===== src/rtl/seq_barrel_shifter_pkg.sv =====
// Shared types for the sequential barrel shifter.
// Mode and FSM state encodings plus a counter-width helper.
package seq_shifter_pkg;

  typedef enum logic [2:0] {
    MODE_ROL     = 3'b000,
    MODE_ROR     = 3'b001,
    MODE_SLL     = 3'b010,
    MODE_SRL     = 3'b011,
    MODE_SRA     = 3'b100,
    MODE_REV_ROL = 3'b101,
    MODE_RSV6    = 3'b110,
    MODE_RSV7    = 3'b111
  } mode_t;

  typedef enum logic [1:0] {
    ST_IDLE  = 2'b00,
    ST_SHIFT = 2'b01,
    ST_DONE  = 2'b10
  } state_t;

  // Stage counter holds 0..w-1; keep at least one bit.
  function automatic int cnt_bits(input int w);
    return (w > 1) ? $clog2(w) : 1;
  endfunction

endpackage


===== src/rtl/seq_barrel_shifter_shift_stage.sv =====
// One barrel stage: moves data by 2**k when enabled.
// Mode 101 rotates left only when SEQ_SHIFTER_REVERSE_EN is defined.
module shift_stage
  import seq_shifter_pkg::*;
#(
  parameter int width = 3,
  parameter int k     = 0
) (
  input  mode_t                mode,
  input  logic                 en,
  input  logic [2**width-1:0]  data,
  output logic [2**width-1:0]  result
);

  localparam int N = 2**width;
  localparam int D = 2**k;

  logic [N-1:0] rol;
  logic [N-1:0] ror;
  logic [N-1:0] sll;
  logic [N-1:0] srl;
  logic [N-1:0] sra;

  assign rol = (data << D) | (data >> (N - D));
  assign ror = (data >> D) | (data << (N - D));
  assign sll = data << D;
  assign srl = data >> D;
  assign sra = $unsigned($signed(data) >>> D);

  always_comb begin
    result = data;
    if (en) begin
      case (mode)
        MODE_ROL: result = rol;
        MODE_ROR: result = ror;
        MODE_SLL: result = sll;
        MODE_SRL: result = srl;
        MODE_SRA: result = sra;
`ifdef SEQ_SHIFTER_REVERSE_EN
        MODE_REV_ROL: result = rol;
`endif
        default:  result = data;
      endcase
    end
  end

endmodule


===== src/rtl/seq_barrel_shifter.sv =====
// Sequential barrel shifter: one stage per cycle, fixed latency.
// Optional bit-reverse-then-rotate mode via SEQ_SHIFTER_REVERSE_EN.
module seq_barrel_shifter
  import seq_shifter_pkg::*;
#(
  parameter int width = 3
) (
  input  logic                clk,
  input  logic                reset,
  input  logic                in_valid,
  output logic                in_ready,
  input  logic [2:0]          mode,
  input  logic [width-1:0]    shift_amt,
  input  logic [2**width-1:0] data_in,
  output logic                out_valid,
  input  logic                out_ready,
  output logic [2**width-1:0] data_out
);

  localparam int N  = 2**width;
  localparam int CW = cnt_bits(width);
  localparam logic [CW-1:0] LAST = CW'(width - 1);

  state_t            state;
  state_t            state_nxt;
  mode_t             mode_q;
  logic [width-1:0]  amt_q;
  logic [CW-1:0]     cnt;
  logic [N-1:0]      work;
  logic [N-1:0]      work_nxt;
  logic [N-1:0]      load;
  logic [N-1:0]      stage_res [width];
  logic              accept;
  logic              last;

`ifdef SEQ_SHIFTER_REVERSE_EN
  logic [N-1:0] rev;

  for (genvar i = 0; i < N; i++) begin : g_rev
    assign rev[i] = data_in[N-1-i];
  end

  assign load = (mode == MODE_REV_ROL) ? rev : data_in;
`else
  assign load = data_in;
`endif

  for (genvar s = 0; s < width; s++) begin : g_stage
    shift_stage #(
      .width (width),
      .k     (s)
    ) u_stage (
      .mode   (mode_q),
      .en     (amt_q[s]),
      .data   (work),
      .result (stage_res[s])
    );
  end

  // Only the stage matching the counter may update the working register.
  always_comb begin
    work_nxt = work;
    for (int s = 0; s < width; s++) begin
      if (cnt == CW'(s)) work_nxt = stage_res[s];
    end
  end

  assign last   = (cnt == LAST);
  assign accept = in_valid && in_ready;

  always_ff @(posedge clk or posedge reset) begin
    if (reset) state <= ST_IDLE;
    else       state <= state_nxt;
  end

  always_comb begin
    state_nxt = state;
    unique case (state)
      ST_IDLE:  if (in_valid)  state_nxt = ST_SHIFT;
      ST_SHIFT: if (last)      state_nxt = ST_DONE;
      ST_DONE:  if (out_ready) state_nxt = ST_IDLE;
      default:                 state_nxt = ST_IDLE;
    endcase
  end

  always_comb begin
    in_ready  = (state == ST_IDLE);
    out_valid = (state == ST_DONE);
  end

  always_ff @(posedge clk or posedge reset) begin
    if (reset) begin
      mode_q <= MODE_ROL;
      amt_q  <= '0;
      cnt    <= '0;
      work   <= '0;
    end else if (accept) begin
      mode_q <= mode_t'(mode);
      amt_q  <= shift_amt;
      cnt    <= '0;
      work   <= load;
    end else if (state == ST_SHIFT) begin
      work   <= work_nxt;
      cnt    <= last ? '0 : cnt + CW'(1);
    end
  end

  assign data_out = work;

endmodule


===== config.mk =====
export PLATFORM = asap7
export DESIGN_NAME = seq_barrel_shifter
export DESIGN_NICKNAME = d
export VERILOG_FILES = /design/src/rtl/seq_barrel_shifter_pkg.sv /design/src/rtl/seq_barrel_shifter_shift_stage.sv /design/src/rtl/seq_barrel_shifter.sv
export SDC_FILE = /design/constraint.sdc
export NUM_CORES = 1
export LEC_CHECK = 0
export ABC_CLOCK_PERIOD_IN_PS = 250
export BUFFER_PORTS_ARGS = -buffer_cell BUFx2_ASAP7_75t_R
export CAP_MARGIN = 20
export CORE_MARGIN = 2.5
export CORE_UTILIZATION = 56
export CORNER = BC
export DETAILED_ROUTE_END_ITERATION = 8
export PLACE_DENSITY = 0.88
export SYNTH_ARGS = -nofsm -noshare
export SYNTH_HDL_FRONTEND = slang
export SYNTH_SLANG_ARGS = --single-unit

===== constraint.sdc =====
# times in ps, capacitances in fF
create_clock -name clk -period 250 [get_ports clk]
set_clock_uncertainty 15 [all_clocks]
set_input_delay 50 -clock clk [delete_from_list [all_inputs] [get_ports clk]]
set_output_delay 50 -clock clk [all_outputs]
set_load 2 [all_outputs]

==> run metrics, run 1 <==
number of standard-cell rows in the floorplan 21; last weighted congestion value of the routability-driven placer 0.511; overall routed net length 498 um; top cells by area, synth DFFASRHQNx1_ASAP7_75t_R 33%, OA21x2_ASAP7_75t_R 8.3%, AO21x1_ASAP7_75t_R 6.3%, OA211x2_ASAP7_75t_R 6.1%, INVx1_ASAP7_75t_R 4.2%; number of buffers added on ports 27; post-layout utilization of the core 0.722; power density normalized to cell area 44900 nW/um^2; Synth Flop Type DFFASRHQNx1_ASAP7_75t_R; power consumption 1110 uW; average via count per standard cell 7.13; worst-path cell chain AO21x2 > NAND2x2 > AO21x1 > AO221x1 > OA211x2 > AO21x1; Total Negative Setup Slacks 0 ps; M3 WL 242 um; antenna fix cells 0; Crit path required time 257 ps; post-synthesis xor/xnor area fraction 0.0153; vias after detailed routing 1796; global-route wire length before repair 795 um; register area share after synthesis 0.325; cell count after placement 248; NumNets Final 229; Die Span X 11.1 um; count of final setup violators 0; area of the mapped netlist 21.0 um^2; YS warnings 1; TritonCTS clock tree built; share of layout cells above drive strength 1 0.414; Top-Level Pins 28; Clk Latency, worst-skew pair 34 ps; filler cell count 192; Static Leakage 0.0127 uW; status finished, final reports clean; Hold Buf Count CTS 0; Least-Margin Pin Slew 109 ps; residual DRC count 0; main combinational cell family by area after synthesis compound AO/OA/AOI/OAI gates; pin count of the biggest net entering global routing 19; H-Tree Depth 1; Max-Cap Viols 0; ranking of synthesized cells by instance count 20 x INVx1_ASAP7_75t_R, 18 x DFFASRHQNx1_ASAP7_75t_R, 17 x OA21x2_ASAP7_75t_R; leftover overflow at the end of global routing 0; highest net fanout along the worst path 11; Starting DRT DRC Count 44; post-synth top area cell DFFASRHQNx1_ASAP7_75t_R; average wire length per cell after detail routing 1.98 um; number of gates given a new drive strength after cts 0; number of buffers inserted during clock tree synthesis 3; via count of the first global-routing pass 1647; Hold WC Path Type in -> reg; startpoint types register; GRT Overall Usage 0.0485; ratio of final minimum period to clock period 0.896; Final Instance Count excl. Fillers 252; setup fix buffers added after clock tree synthesis 0; clk root buf BUFx2_ASAP7_75t_R; Final Hold Vio Count 0; total die area 124 um^2; area fraction in compound gates after synthesis 0.372; initial core utilization 0.611; post-synthesis sequential element count 18; Yosys top cell area share 0.325; Gate Count Post-Synth 165; maximum clock path buffer count 2; setup repair after global routing missed its margin no; maximum operating frequency 4460 MHz; async set-reset flop share out of synthesis 1.00; Antenna Violating Nets Remaining 0; leading cell type by number of instances after synthesis INVx1_ASAP7_75t_R; CORE AREA 34.3 um^2; worst slew margin relative to its limit 0.659; critical path endpoint category register; time the final worst path needs with I/O delays and setup 224 ps; synth-to-layout area growth 18.0%; Worst Setup Path Type reg -> reg; number of stages on the worst hold path 2; placed wire-length estimate after detailed placement 405 um; depth of the most critical reg-to-reg path 6; mean instance size in the synthesized netlist 0.127 um^2; post-synth cell types 28; TritonRoute pass-1 iters 3; M4 wire length 81 um; DIE HEIGHT 11.1 um; sink count of the clock tree 18; peak ir drop on the vdd network 10400 uV; adder-cell share of the synthesized area 0; cell with the largest stage delay on the worst path DFFASRHQNx1_ASAP7_75t_R; area fraction in and, or, nand and nor cells after synthesis 0.192; WL M2 158 um; number of max-slew violations in the final report 0; CTS clock-pin slew for the worst setup and hold paths 24 ps; critical path's most frequent cell AO21x1_ASAP7_75t_R; biggest cell delay along the critical path 61 ps; arrival time worst endpoint 231 ps
-- per-stage QoR --
step,setup slack [ps],hold slack (ps),area (um^2)
final,26.0,12.8,24.7
after CTS,29.1,12.7,24.7
after floorplan,38.3,30.5,21.7
after detailed placement,31.6,34.2,24.3
after global placement,33.7,34.1,24.3
after global routing,22.0,11.0,24.7
-- final timing paths --
check                      slack, ps     endpoint  startpoint
max                               26  data_out[4]   mode_q[1]
min                               13    mode_q[0]     mode[0]
max reg2reg                       26  data_out[4]   mode_q[1]
min reg2reg                       35     amt_q[0]    amt_q[0]
max in group asynchronous        178     state[0]       reset
min in group asynchronous         23    mode_q[1]       reset
-- cell type report --
cell class | instances | area, um^2 | area share
Clock buffer | 4 | 0.394 | 0.0159
Timing Repair Buffer | 33 | 2.49 | 0.101
Tap cell | 42 | 1.22 | 0.0495
Tie cell | 18 | 0.787 | 0.0318
Sequential cell | 18 | 6.82 | 0.276
Inverter | 20 | 0.875 | 0.0354
Multi-Input combinational cell | 117 | 12.1 | 0.491
-- logic make-up (layout without fill, tap and decap cells) --
family | after synthesis | in the layout
AO/OA/AOI/OAI | 70 | 70
other | 1 | 18
AND/OR/NAND/NOR | 45 | 45
XOR/XNOR | 2 | 2
buffers and inverters | 29 | 57
flip-flops | 18 | 18
-- state kept, by name, summed over array words and instances, names as in the netlist --
signal,flops
cnt,2
data_out,8
state,2
mode_q,3
amt_q,3
-- critical path: cells and delay by family (launching register included) --
family | cells | cell delay (ps)
AO/OA/AOI/OAI | 5 | 107
AND/OR/NAND/NOR | 1 | 26
flip-flops | 1 | 61
-- routing by layer --
layer	part of all wire	vias to the layer above	global-route usage
M5	0.032	0	0.0103
M2	0.32	928	0.102
M1	-	656	-
M6	0	0	0
M3	0.49	191	0.101
M7	0	-	0
M4	0.16	21	0.0218
-- power by group --
group | internal [uW] | switching, uW
combinational | 400 | 388
sequential | 187 | 66.9
clock | 34.3 | 35.1
-- cell usage in the layout, fill, tap and decap left out, types with 8 or more instances in the layout --
| cell | n |
|---|---|
| OA21x2_ASAP7_75t_R | 17 |
| DFFASRHQNx1_ASAP7_75t_R | 18 |
| AND3x1_ASAP7_75t_R | 8 |
| AND2x2_ASAP7_75t_R | 8 |
| OR2x2_ASAP7_75t_R | 9 |
| BUFx2_ASAP7_75t_R | 30 |
| OA211x2_ASAP7_75t_R | 11 |
| TIEHIx1_ASAP7_75t_R | 18 |
| INVx1_ASAP7_75t_R | 20 |
| AO21x1_ASAP7_75t_R | 15 |
| NAND2x1_ASAP7_75t_R | 10 |
Power figures use the tool's default switching activity.
==> inputs of run 2 (changes only) <==
--- a/config.mk
+++ b/config.mk
@@ -5,14 +5,15 @@
 export SDC_FILE = /design/constraint.sdc
 export NUM_CORES = 1
 export LEC_CHECK = 0
-export ABC_CLOCK_PERIOD_IN_PS = 250
+export ABC_CLOCK_PERIOD_IN_PS = 200
 export BUFFER_PORTS_ARGS = -buffer_cell BUFx2_ASAP7_75t_R
 export CAP_MARGIN = 20
 export CORE_MARGIN = 2.5
-export CORE_UTILIZATION = 56
+export CORE_UTILIZATION = 51
 export CORNER = BC
+export CTS_BUF_LIST = BUFx4_ASAP7_75t_R BUFx8_ASAP7_75t_R
 export DETAILED_ROUTE_END_ITERATION = 8
-export PLACE_DENSITY = 0.88
+export PLACE_DENSITY = 0.85
 export SYNTH_ARGS = -nofsm -noshare
 export SYNTH_HDL_FRONTEND = slang
 export SYNTH_SLANG_ARGS = --single-unit
==> constraint.sdc (replaced) <==
# times in ps, capacitances in fF
create_clock -name clk -period 200 [get_ports clk]
set_clock_uncertainty 15 [all_clocks]
set_input_delay 40 -clock clk [delete_from_list [all_inputs] [get_ports clk]]
set_output_delay 40 -clock clk [all_outputs]
set_load 2 [all_outputs]
==> run metrics, run 2 (synthesized netlist as in run 1, its figures left out) <==
status finished, violations left (was finished, final reports clean); failing checks setup timing; WL M2 175 um (was 158 um); peak ir drop on the vdd network 16400 uV (was 10400 uV); critical path's most frequent cell NAND2x2_ASAP7_75t_R (was AO21x1_ASAP7_75t_R); initial core utilization 0.530 (was 0.611); multi-input logic area 12.4 um^2 (was 12.1 um^2); maximum operating frequency 4730 MHz (was 4460 MHz); filler cell count 224 (was 192); CORE AREA 39.6 um^2 (was 34.3 um^2); number of standard-cell rows in the floorplan 23 (was 21); Least-Margin Pin Slew 112 ps (was 109 ps); antenna fix cells 0 (unchanged); M3 WL 307 um (was 242 um); count of final setup violators 8 (was 0); vias after detailed routing 1984 (was 1796); Top-Level Pins 28 (unchanged); M4 wire length 74 um (was 81 um); DIE HEIGHT 11.4 um (was 11.1 um); average wire length per cell after detail routing 1.96 um (was 1.98 um); GRT Overall Usage 0.0532 (was 0.0485); post-layout utilization of the core 0.728 (was 0.722); TritonCTS clock tree built (unchanged); number of buffers added on ports 27 (unchanged); highest net fanout along the worst path 8 (was 11); worst-path cell chain NAND2x2 > NAND2x2 > BUFx3 > AO21x1 > AND3x1 > OR3x1 > OAI22x1 (was AO21x2 > NAND2x2 > AO21x1 > AO221x1 > OA211x2 > AO21x1); Bufs and invs on worst path 1 (was 0); Starting DRT DRC Count 22 (was 44); cell family with most CP delay simple AND/OR/NAND/NOR gates (was compound AO/OA/AOI/OAI gates); total die area 130 um^2 (was 124 um^2); Static Leakage 0.0161 uW (was 0.0127 uW); Hold WC Path Type in -> reg (unchanged); placed wire-length estimate after detailed placement 434 um (was 405 um); residual DRC count 0 (unchanged); worst slew margin relative to its limit 0.648 (was 0.659); most common library cell in the layout ignoring fill and taps BUFx2_ASAP7_75t_R (unchanged); leftover overflow at the end of global routing 0 (unchanged); cell with the largest stage delay on the worst path DFFASRHQNx1_ASAP7_75t_R (unchanged); via count of the first global-routing pass 1854 (was 1647); global-route wire length before repair 915 um (was 795 um); Crit path required time 212 ps (was 257 ps); sequential cell area 6.82 um^2 (unchanged); last weighted congestion value of the routability-driven placer 0.517 (was 0.511); NumNets Final 270 (was 229); power density normalized to cell area 57300 nW/um^2 (was 44900 nW/um^2); TritonRoute pass-1 iters 3 (unchanged); biggest cell delay along the critical path 59 ps (was 61 ps); H-Tree Depth 1 (unchanged); number of flip-flops under the largest register name 8 (unchanged); arrival time worst endpoint 223 ps (was 231 ps); ratio of final minimum period to clock period 1.06 (was 0.896); Antenna Violating Nets Remaining 0 (unchanged); clk root buf BUFx4_ASAP7_75t_R (was BUFx2_ASAP7_75t_R); pin count of the biggest net entering global routing 19 (unchanged); maximum clock path buffer count 2 (unchanged); number of buffers inserted during clock tree synthesis 3 (unchanged); Max-Cap Viols 0 (unchanged); final setup margin -11.5 ps (was 26.0 ps); CTS clock-pin slew for the worst setup and hold paths 16 ps (was 24 ps); time the final worst path needs with I/O delays and setup 212 ps (was 224 ps); commonest cells after routing, fill and taps aside 35 x BUFx2_ASAP7_75t_R, 34 x BUFx3_ASAP7_75t_R, 19 x INVx1_ASAP7_75t_R (was 30 x BUFx2_ASAP7_75t_R, 20 x INVx1_ASAP7_75t_R, 18 x DFFASRHQNx1_ASAP7_75t_R, 18 x TIEHIx1_ASAP7_75t_R, 17 x OA21x2_ASAP7_75t_R); share of layout cells above drive strength 1 0.522 (was 0.414); Clk Latency, worst-skew pair 39 ps (was 34 ps); number of max-slew violations in the final report 0 (unchanged); Final Hold Vio Count 0 (unchanged); overall routed net length 583 um (was 498 um); uppermost signal routing layer after detailed routing M5 (unchanged); synth-to-layout area growth 37.3% (was 18.0%); sink count of the clock tree 18 (unchanged); average via count per standard cell 6.68 (was 7.13); startpoint types register (unchanged); critical path endpoint category register (unchanged); setup repair after global routing missed its margin yes (was no); power consumption 1650 uW (was 1110 uW); Die Span X 11.4 um (was 11.1 um); Worst Setup Path Type reg -> reg (unchanged); Total Negative Setup Slacks -56.2 ps (was 0 ps)
==> run 2: cell types whose count changed in the layout (fill, tap and decap cells not counted) <==
cell	change
AO21x2_ASAP7_75t_R	+1
BUFx2_ASAP7_75t_R	+5
BUFx3_ASAP7_75t_R	+28
BUFx4_ASAP7_75t_R	+3
BUFx6f_ASAP7_75t_R	+4
INVx1_ASAP7_75t_R	-1
INVx2_ASAP7_75t_R	+1
NAND2x1_ASAP7_75t_R	-2
NAND2x2_ASAP7_75t_R	+2
==> run 2: cell type report <==
class / instances / area share
Inverter: 20 / 0.0309
Timing Repair Buffer: 73 / 0.212
Tie cell: 18 / 0.0273
Clock buffer: 4 / 0.0167
Multi-Input combinational cell: 118 / 0.429
Tap cell: 46 / 0.0466
Sequential cell: 18 / 0.237
==> run 2: stage by stage <==
| stage | instance area, um^2 | worst slack, ps | hold slack (ps) | instances |
|---|---|---|---|---|
| floorplan | 21.8 | -9.95 | 28.1 | 182 |
| global placement | 26.8 | -6.76 | 33.5 | 276 |
| detailed placement | 26.8 | -8.39 | 34.2 | 276 |
| CTS | 28.4 | -7.98 | 0.180 | 292 |
| global route | 28.8 | -13.0 | 8.91 | 297 |
| finish | 28.8 | -11.5 | 9.30 | 297 |
==> run 2: final timing paths <==
kind | endpoint | cells after the start | slack [ps] | start
max | data_out[6] | 7 | -12 | mode_q[2]
min | data_out[7] | 3 | 9 | data_in[7]
max reg2reg | data_out[6] | 7 | -12 | mode_q[2]
min reg2reg | amt_q[0] | 2 | 35 | amt_q[0]
max in group asynchronous | data_out[0] | 2 | 141 | reset
min in group asynchronous | amt_q[2] | 2 | 11 | reset
==> run 2: where the power goes <==
part / internal (uW) / switching [uW] / total (uW)
combinational: 676 / 568 / 1240
clock: 58.4 / 45.0 / 103
sequential: 235 / 68.8 / 303
==> run 2: per-layer routing <==
metal / vias to the layer above / global-route usage
M2: 1054 / 0.103
M3: 165 / 0.114
M1: 740 / -
M6: 0 / 0
M7: - / 0
M4: 25 / 0.0209
M5: 0 / 0.0180
==> run 2: timing repair <==
| item | in CTS | in global routing |
|---|---|---|
| endpoints found under the hold margin | 7 | 2 |
| setup endpoints to repair | 6 | 9 |
| pin swaps | 6 | 6 |
| hold buffers | 7 | 2 |
| resized for setup | 4 | 1 |
| setup buffers | 4 | 3 |
| gates cloned | 1 | 0 |
==> run 2: worst min-delay path: cells and delay by family <==
family                 cells  cell delay [ps]
and+or+nand+nor            1               13
AOI/OAI and AO/OA          1               12
buffers and inverters      1               11
==> inputs of run 3 (changes only) <==
--- a/config.mk
+++ b/config.mk
@@ -5,10 +5,10 @@
 export SDC_FILE = /design/constraint.sdc
 export NUM_CORES = 1
 export LEC_CHECK = 0
-export ABC_CLOCK_PERIOD_IN_PS = 200
+export ABC_CLOCK_PERIOD_IN_PS = 190
 export BUFFER_PORTS_ARGS = -buffer_cell BUFx2_ASAP7_75t_R
 export CAP_MARGIN = 20
-export CORE_MARGIN = 2.5
+export CORE_MARGIN = 1.5
 export CORE_UTILIZATION = 51
 export CORNER = BC
 export CTS_BUF_LIST = BUFx4_ASAP7_75t_R BUFx8_ASAP7_75t_R
==> constraint.sdc (replaced) <==
# times in ps, capacitances in fF
create_clock -name clk -period 190 [get_ports clk]
set_clock_uncertainty 15 [all_clocks]
set_input_delay 38 -clock clk [delete_from_list [all_inputs] [get_ports clk]]
set_output_delay 38 -clock clk [all_outputs]
set_load 2 [all_outputs]
==> run metrics, run 3 (synthesized netlist as in run 1, its figures left out) <==
average via count per standard cell 6.77 (was 6.68); status finished, violations left (unchanged); filler cell count 214 (was 224); Hold WC Path Type in -> reg (unchanged); Final Hold Vio Count 0 (unchanged); antenna fix cells 0 (unchanged); Top-Level Pins 28 (unchanged); vias after detailed routing 2072 (was 1984); via count of the first global-routing pass 1890 (was 1854); post-place setup slack -18.8 ps (was -8.39 ps); post-layout utilization of the core 0.751 (was 0.728); ratio of final minimum period to clock period 1.10 (was 1.06); arrival time worst endpoint 231 ps (was 223 ps); initial core utilization 0.530 (unchanged); residual DRC count 0 (unchanged); worst reg-to-reg setup slack -20 ps (was -12 ps); overall routed net length 586 um (was 583 um); setup repair after global routing missed its margin yes (unchanged); DIE HEIGHT 9.41 um (was 11.4 um); number of buffers added on ports 27 (unchanged); Worst Setup Path Type reg -> reg (unchanged); sink count of the clock tree 18 (unchanged); count of final setup violators 9 (was 8); global-route wire length before repair 922 um (was 915 um); last weighted congestion value of the routability-driven placer 0.573 (was 0.517); pin count of the biggest net entering global routing 19 (unchanged); smallest hold slack 8.41 ps (was 9.30 ps); CORE AREA 39.6 um^2 (unchanged); clk root buf BUFx4_ASAP7_75t_R (unchanged); number of stages on the worst hold path 3 (unchanged); Crit path required time 211 ps (was 212 ps); Clk Latency, worst-skew pair 39 ps (about the same); synth-to-layout area growth 41.7% (was 37.3%); CTS clock-pin slew for the worst setup and hold paths 16 ps (about the same); Starting DRT DRC Count 44 (was 22); worst slew margin relative to its limit 0.626 (was 0.648); maximum clock path buffer count 2 (unchanged); critical path endpoint category register (unchanged); time the final worst path needs with I/O delays and setup 210 ps (was 212 ps); share of layout cells above drive strength 1 0.550 (was 0.522); final setup margin -19.9 ps (was -11.5 ps); most common library cell in the layout ignoring fill and taps BUFx3_ASAP7_75t_R (was BUFx2_ASAP7_75t_R); TritonCTS clock tree built (unchanged); number of flip-flops under the largest register name 8 (unchanged); peak ir drop on the vdd network 17500 uV (was 16400 uV); placed wire-length estimate after detailed placement 426 um (was 434 um); commonest cells after routing, fill and taps aside 41 x BUFx3_ASAP7_75t_R, 35 x BUFx2_ASAP7_75t_R, 18 x DFFASRHQNx1_ASAP7_75t_R, 18 x TIEHIx1_ASAP7_75t_R (was 35 x BUFx2_ASAP7_75t_R, 34 x BUFx3_ASAP7_75t_R, 19 x INVx1_ASAP7_75t_R); failing checks setup timing (unchanged); highest net fanout along the worst path 4 (was 8); Antenna Violating Nets Remaining 0 (unchanged); power density normalized to cell area 60800 nW/um^2 (was 57300 nW/um^2); NumNets Final 279 (was 270); GRT Overall Usage 0.0819 (was 0.0532); number of max-slew violations in the final report 0 (unchanged); maximum operating frequency 4760 MHz (was 4730 MHz); number of buffers inserted during clock tree synthesis 3 (unchanged); H-Tree Depth 1 (unchanged); total die area 88.6 um^2 (was 130 um^2); Die Span X 9.41 um (was 11.4 um); average wire length per cell after detail routing 1.92 um (was 1.96 um); TritonRoute pass-1 iters 4 (was 3); leftover overflow at the end of global routing 0 (unchanged); number of standard-cell rows in the floorplan 23 (unchanged); power consumption 1800 uW (was 1650 uW); Least-Margin Pin Slew 120 ps (was 112 ps); Max-Cap Viols 0 (unchanged); Static Leakage 0.0169 uW (was 0.0161 uW); startpoint types register (unchanged); depth of the most critical reg-to-reg path 8 (was 7)
[run 3: cell count changes in the layout (fill, tap and decap cells not counted), sizes merged]
| cell | previous run | this run |
|---|---|---|
| NAND2 | 11 | 12 |
| BUF | 77 | 85 |
[run 3: routing by layer]
| layer | vias to the layer above | wire [um] | track usage |
|---|---|---|---|
| M7 | - | 0 | 0 |
| M6 | 0 | 0 | 0 |
| M5 | 0 | 23 | 0.0240 |
| M4 | 28 | 74 | 0.0217 |
| M3 | 209 | 313 | 0.184 |
| M2 | 1076 | 175 | 0.163 |
| M1 | 759 | - | - |
[run 3: path summary, 6_finish.rpt]
| kind | startpoint | endpoint |
|---|---|---|
| min in group asynchronous | reset | mode_q[1] |
| hold / removal | data_in[7] | data_out[7] |
| hold reg to reg | data_out[6] | data_out[6] |
| setup reg to reg | mode_q[1] | data_out[4] |
| setup / recovery | mode_q[1] | data_out[4] |
| max in group asynchronous | reset | data_out[2] |
[run 3: repair_timing]
action	CTS	global route
endpoints found under the setup margin	10	10
hold buffers	9	0
pin swaps	14	2
gates cloned	2	0
hold endpoints to repair	9	0
gates resized for setup	7	1
setup buffers	7	3
[run 3: layout make-up]
cell class	count	area (um^2)	area share
flip-flops and latches	18	6.82	0.230
inverters	20	0.919	0.0309
clock buffers	4	0.481	0.0162
repair buffers	81	6.87	0.231
well taps	46	1.34	0.0452
multi-input cells	119	12.5	0.420
tie cells	18	0.787	0.0265
[run 3: worst max-delay path, cell delays in order (launching register included)]
cell	delay [ps]
DFFASRHQNx1_ASAP7_75t_R	52
BUFx3_ASAP7_75t_R	23
OAI21x1_ASAP7_75t_R	14
BUFx6f_ASAP7_75t_R	15
OAI21x1_ASAP7_75t_R	7
AO21x1_ASAP7_75t_R	16
AO221x1_ASAP7_75t_R	21
OA211x2_ASAP7_75t_R	25
AO21x1_ASAP7_75t_R	16
[run 3: where the power goes]
group          internal [uW]  total (uW)  switching [uW]
clock network           61.5         109            48.0
logic                    757        1380             619
registers                247         318            71.4
[run 3: per-stage QoR]
stage	cells	cell area, um^2	setup TNS (ps)
after floorplan	182	21.8	-73.3
after global placement	281	27.3	-107
after detailed placement	281	27.3	-120
after CTS	303	29.4	-110
after global routing	306	29.7	-164
final	306	29.7	-135
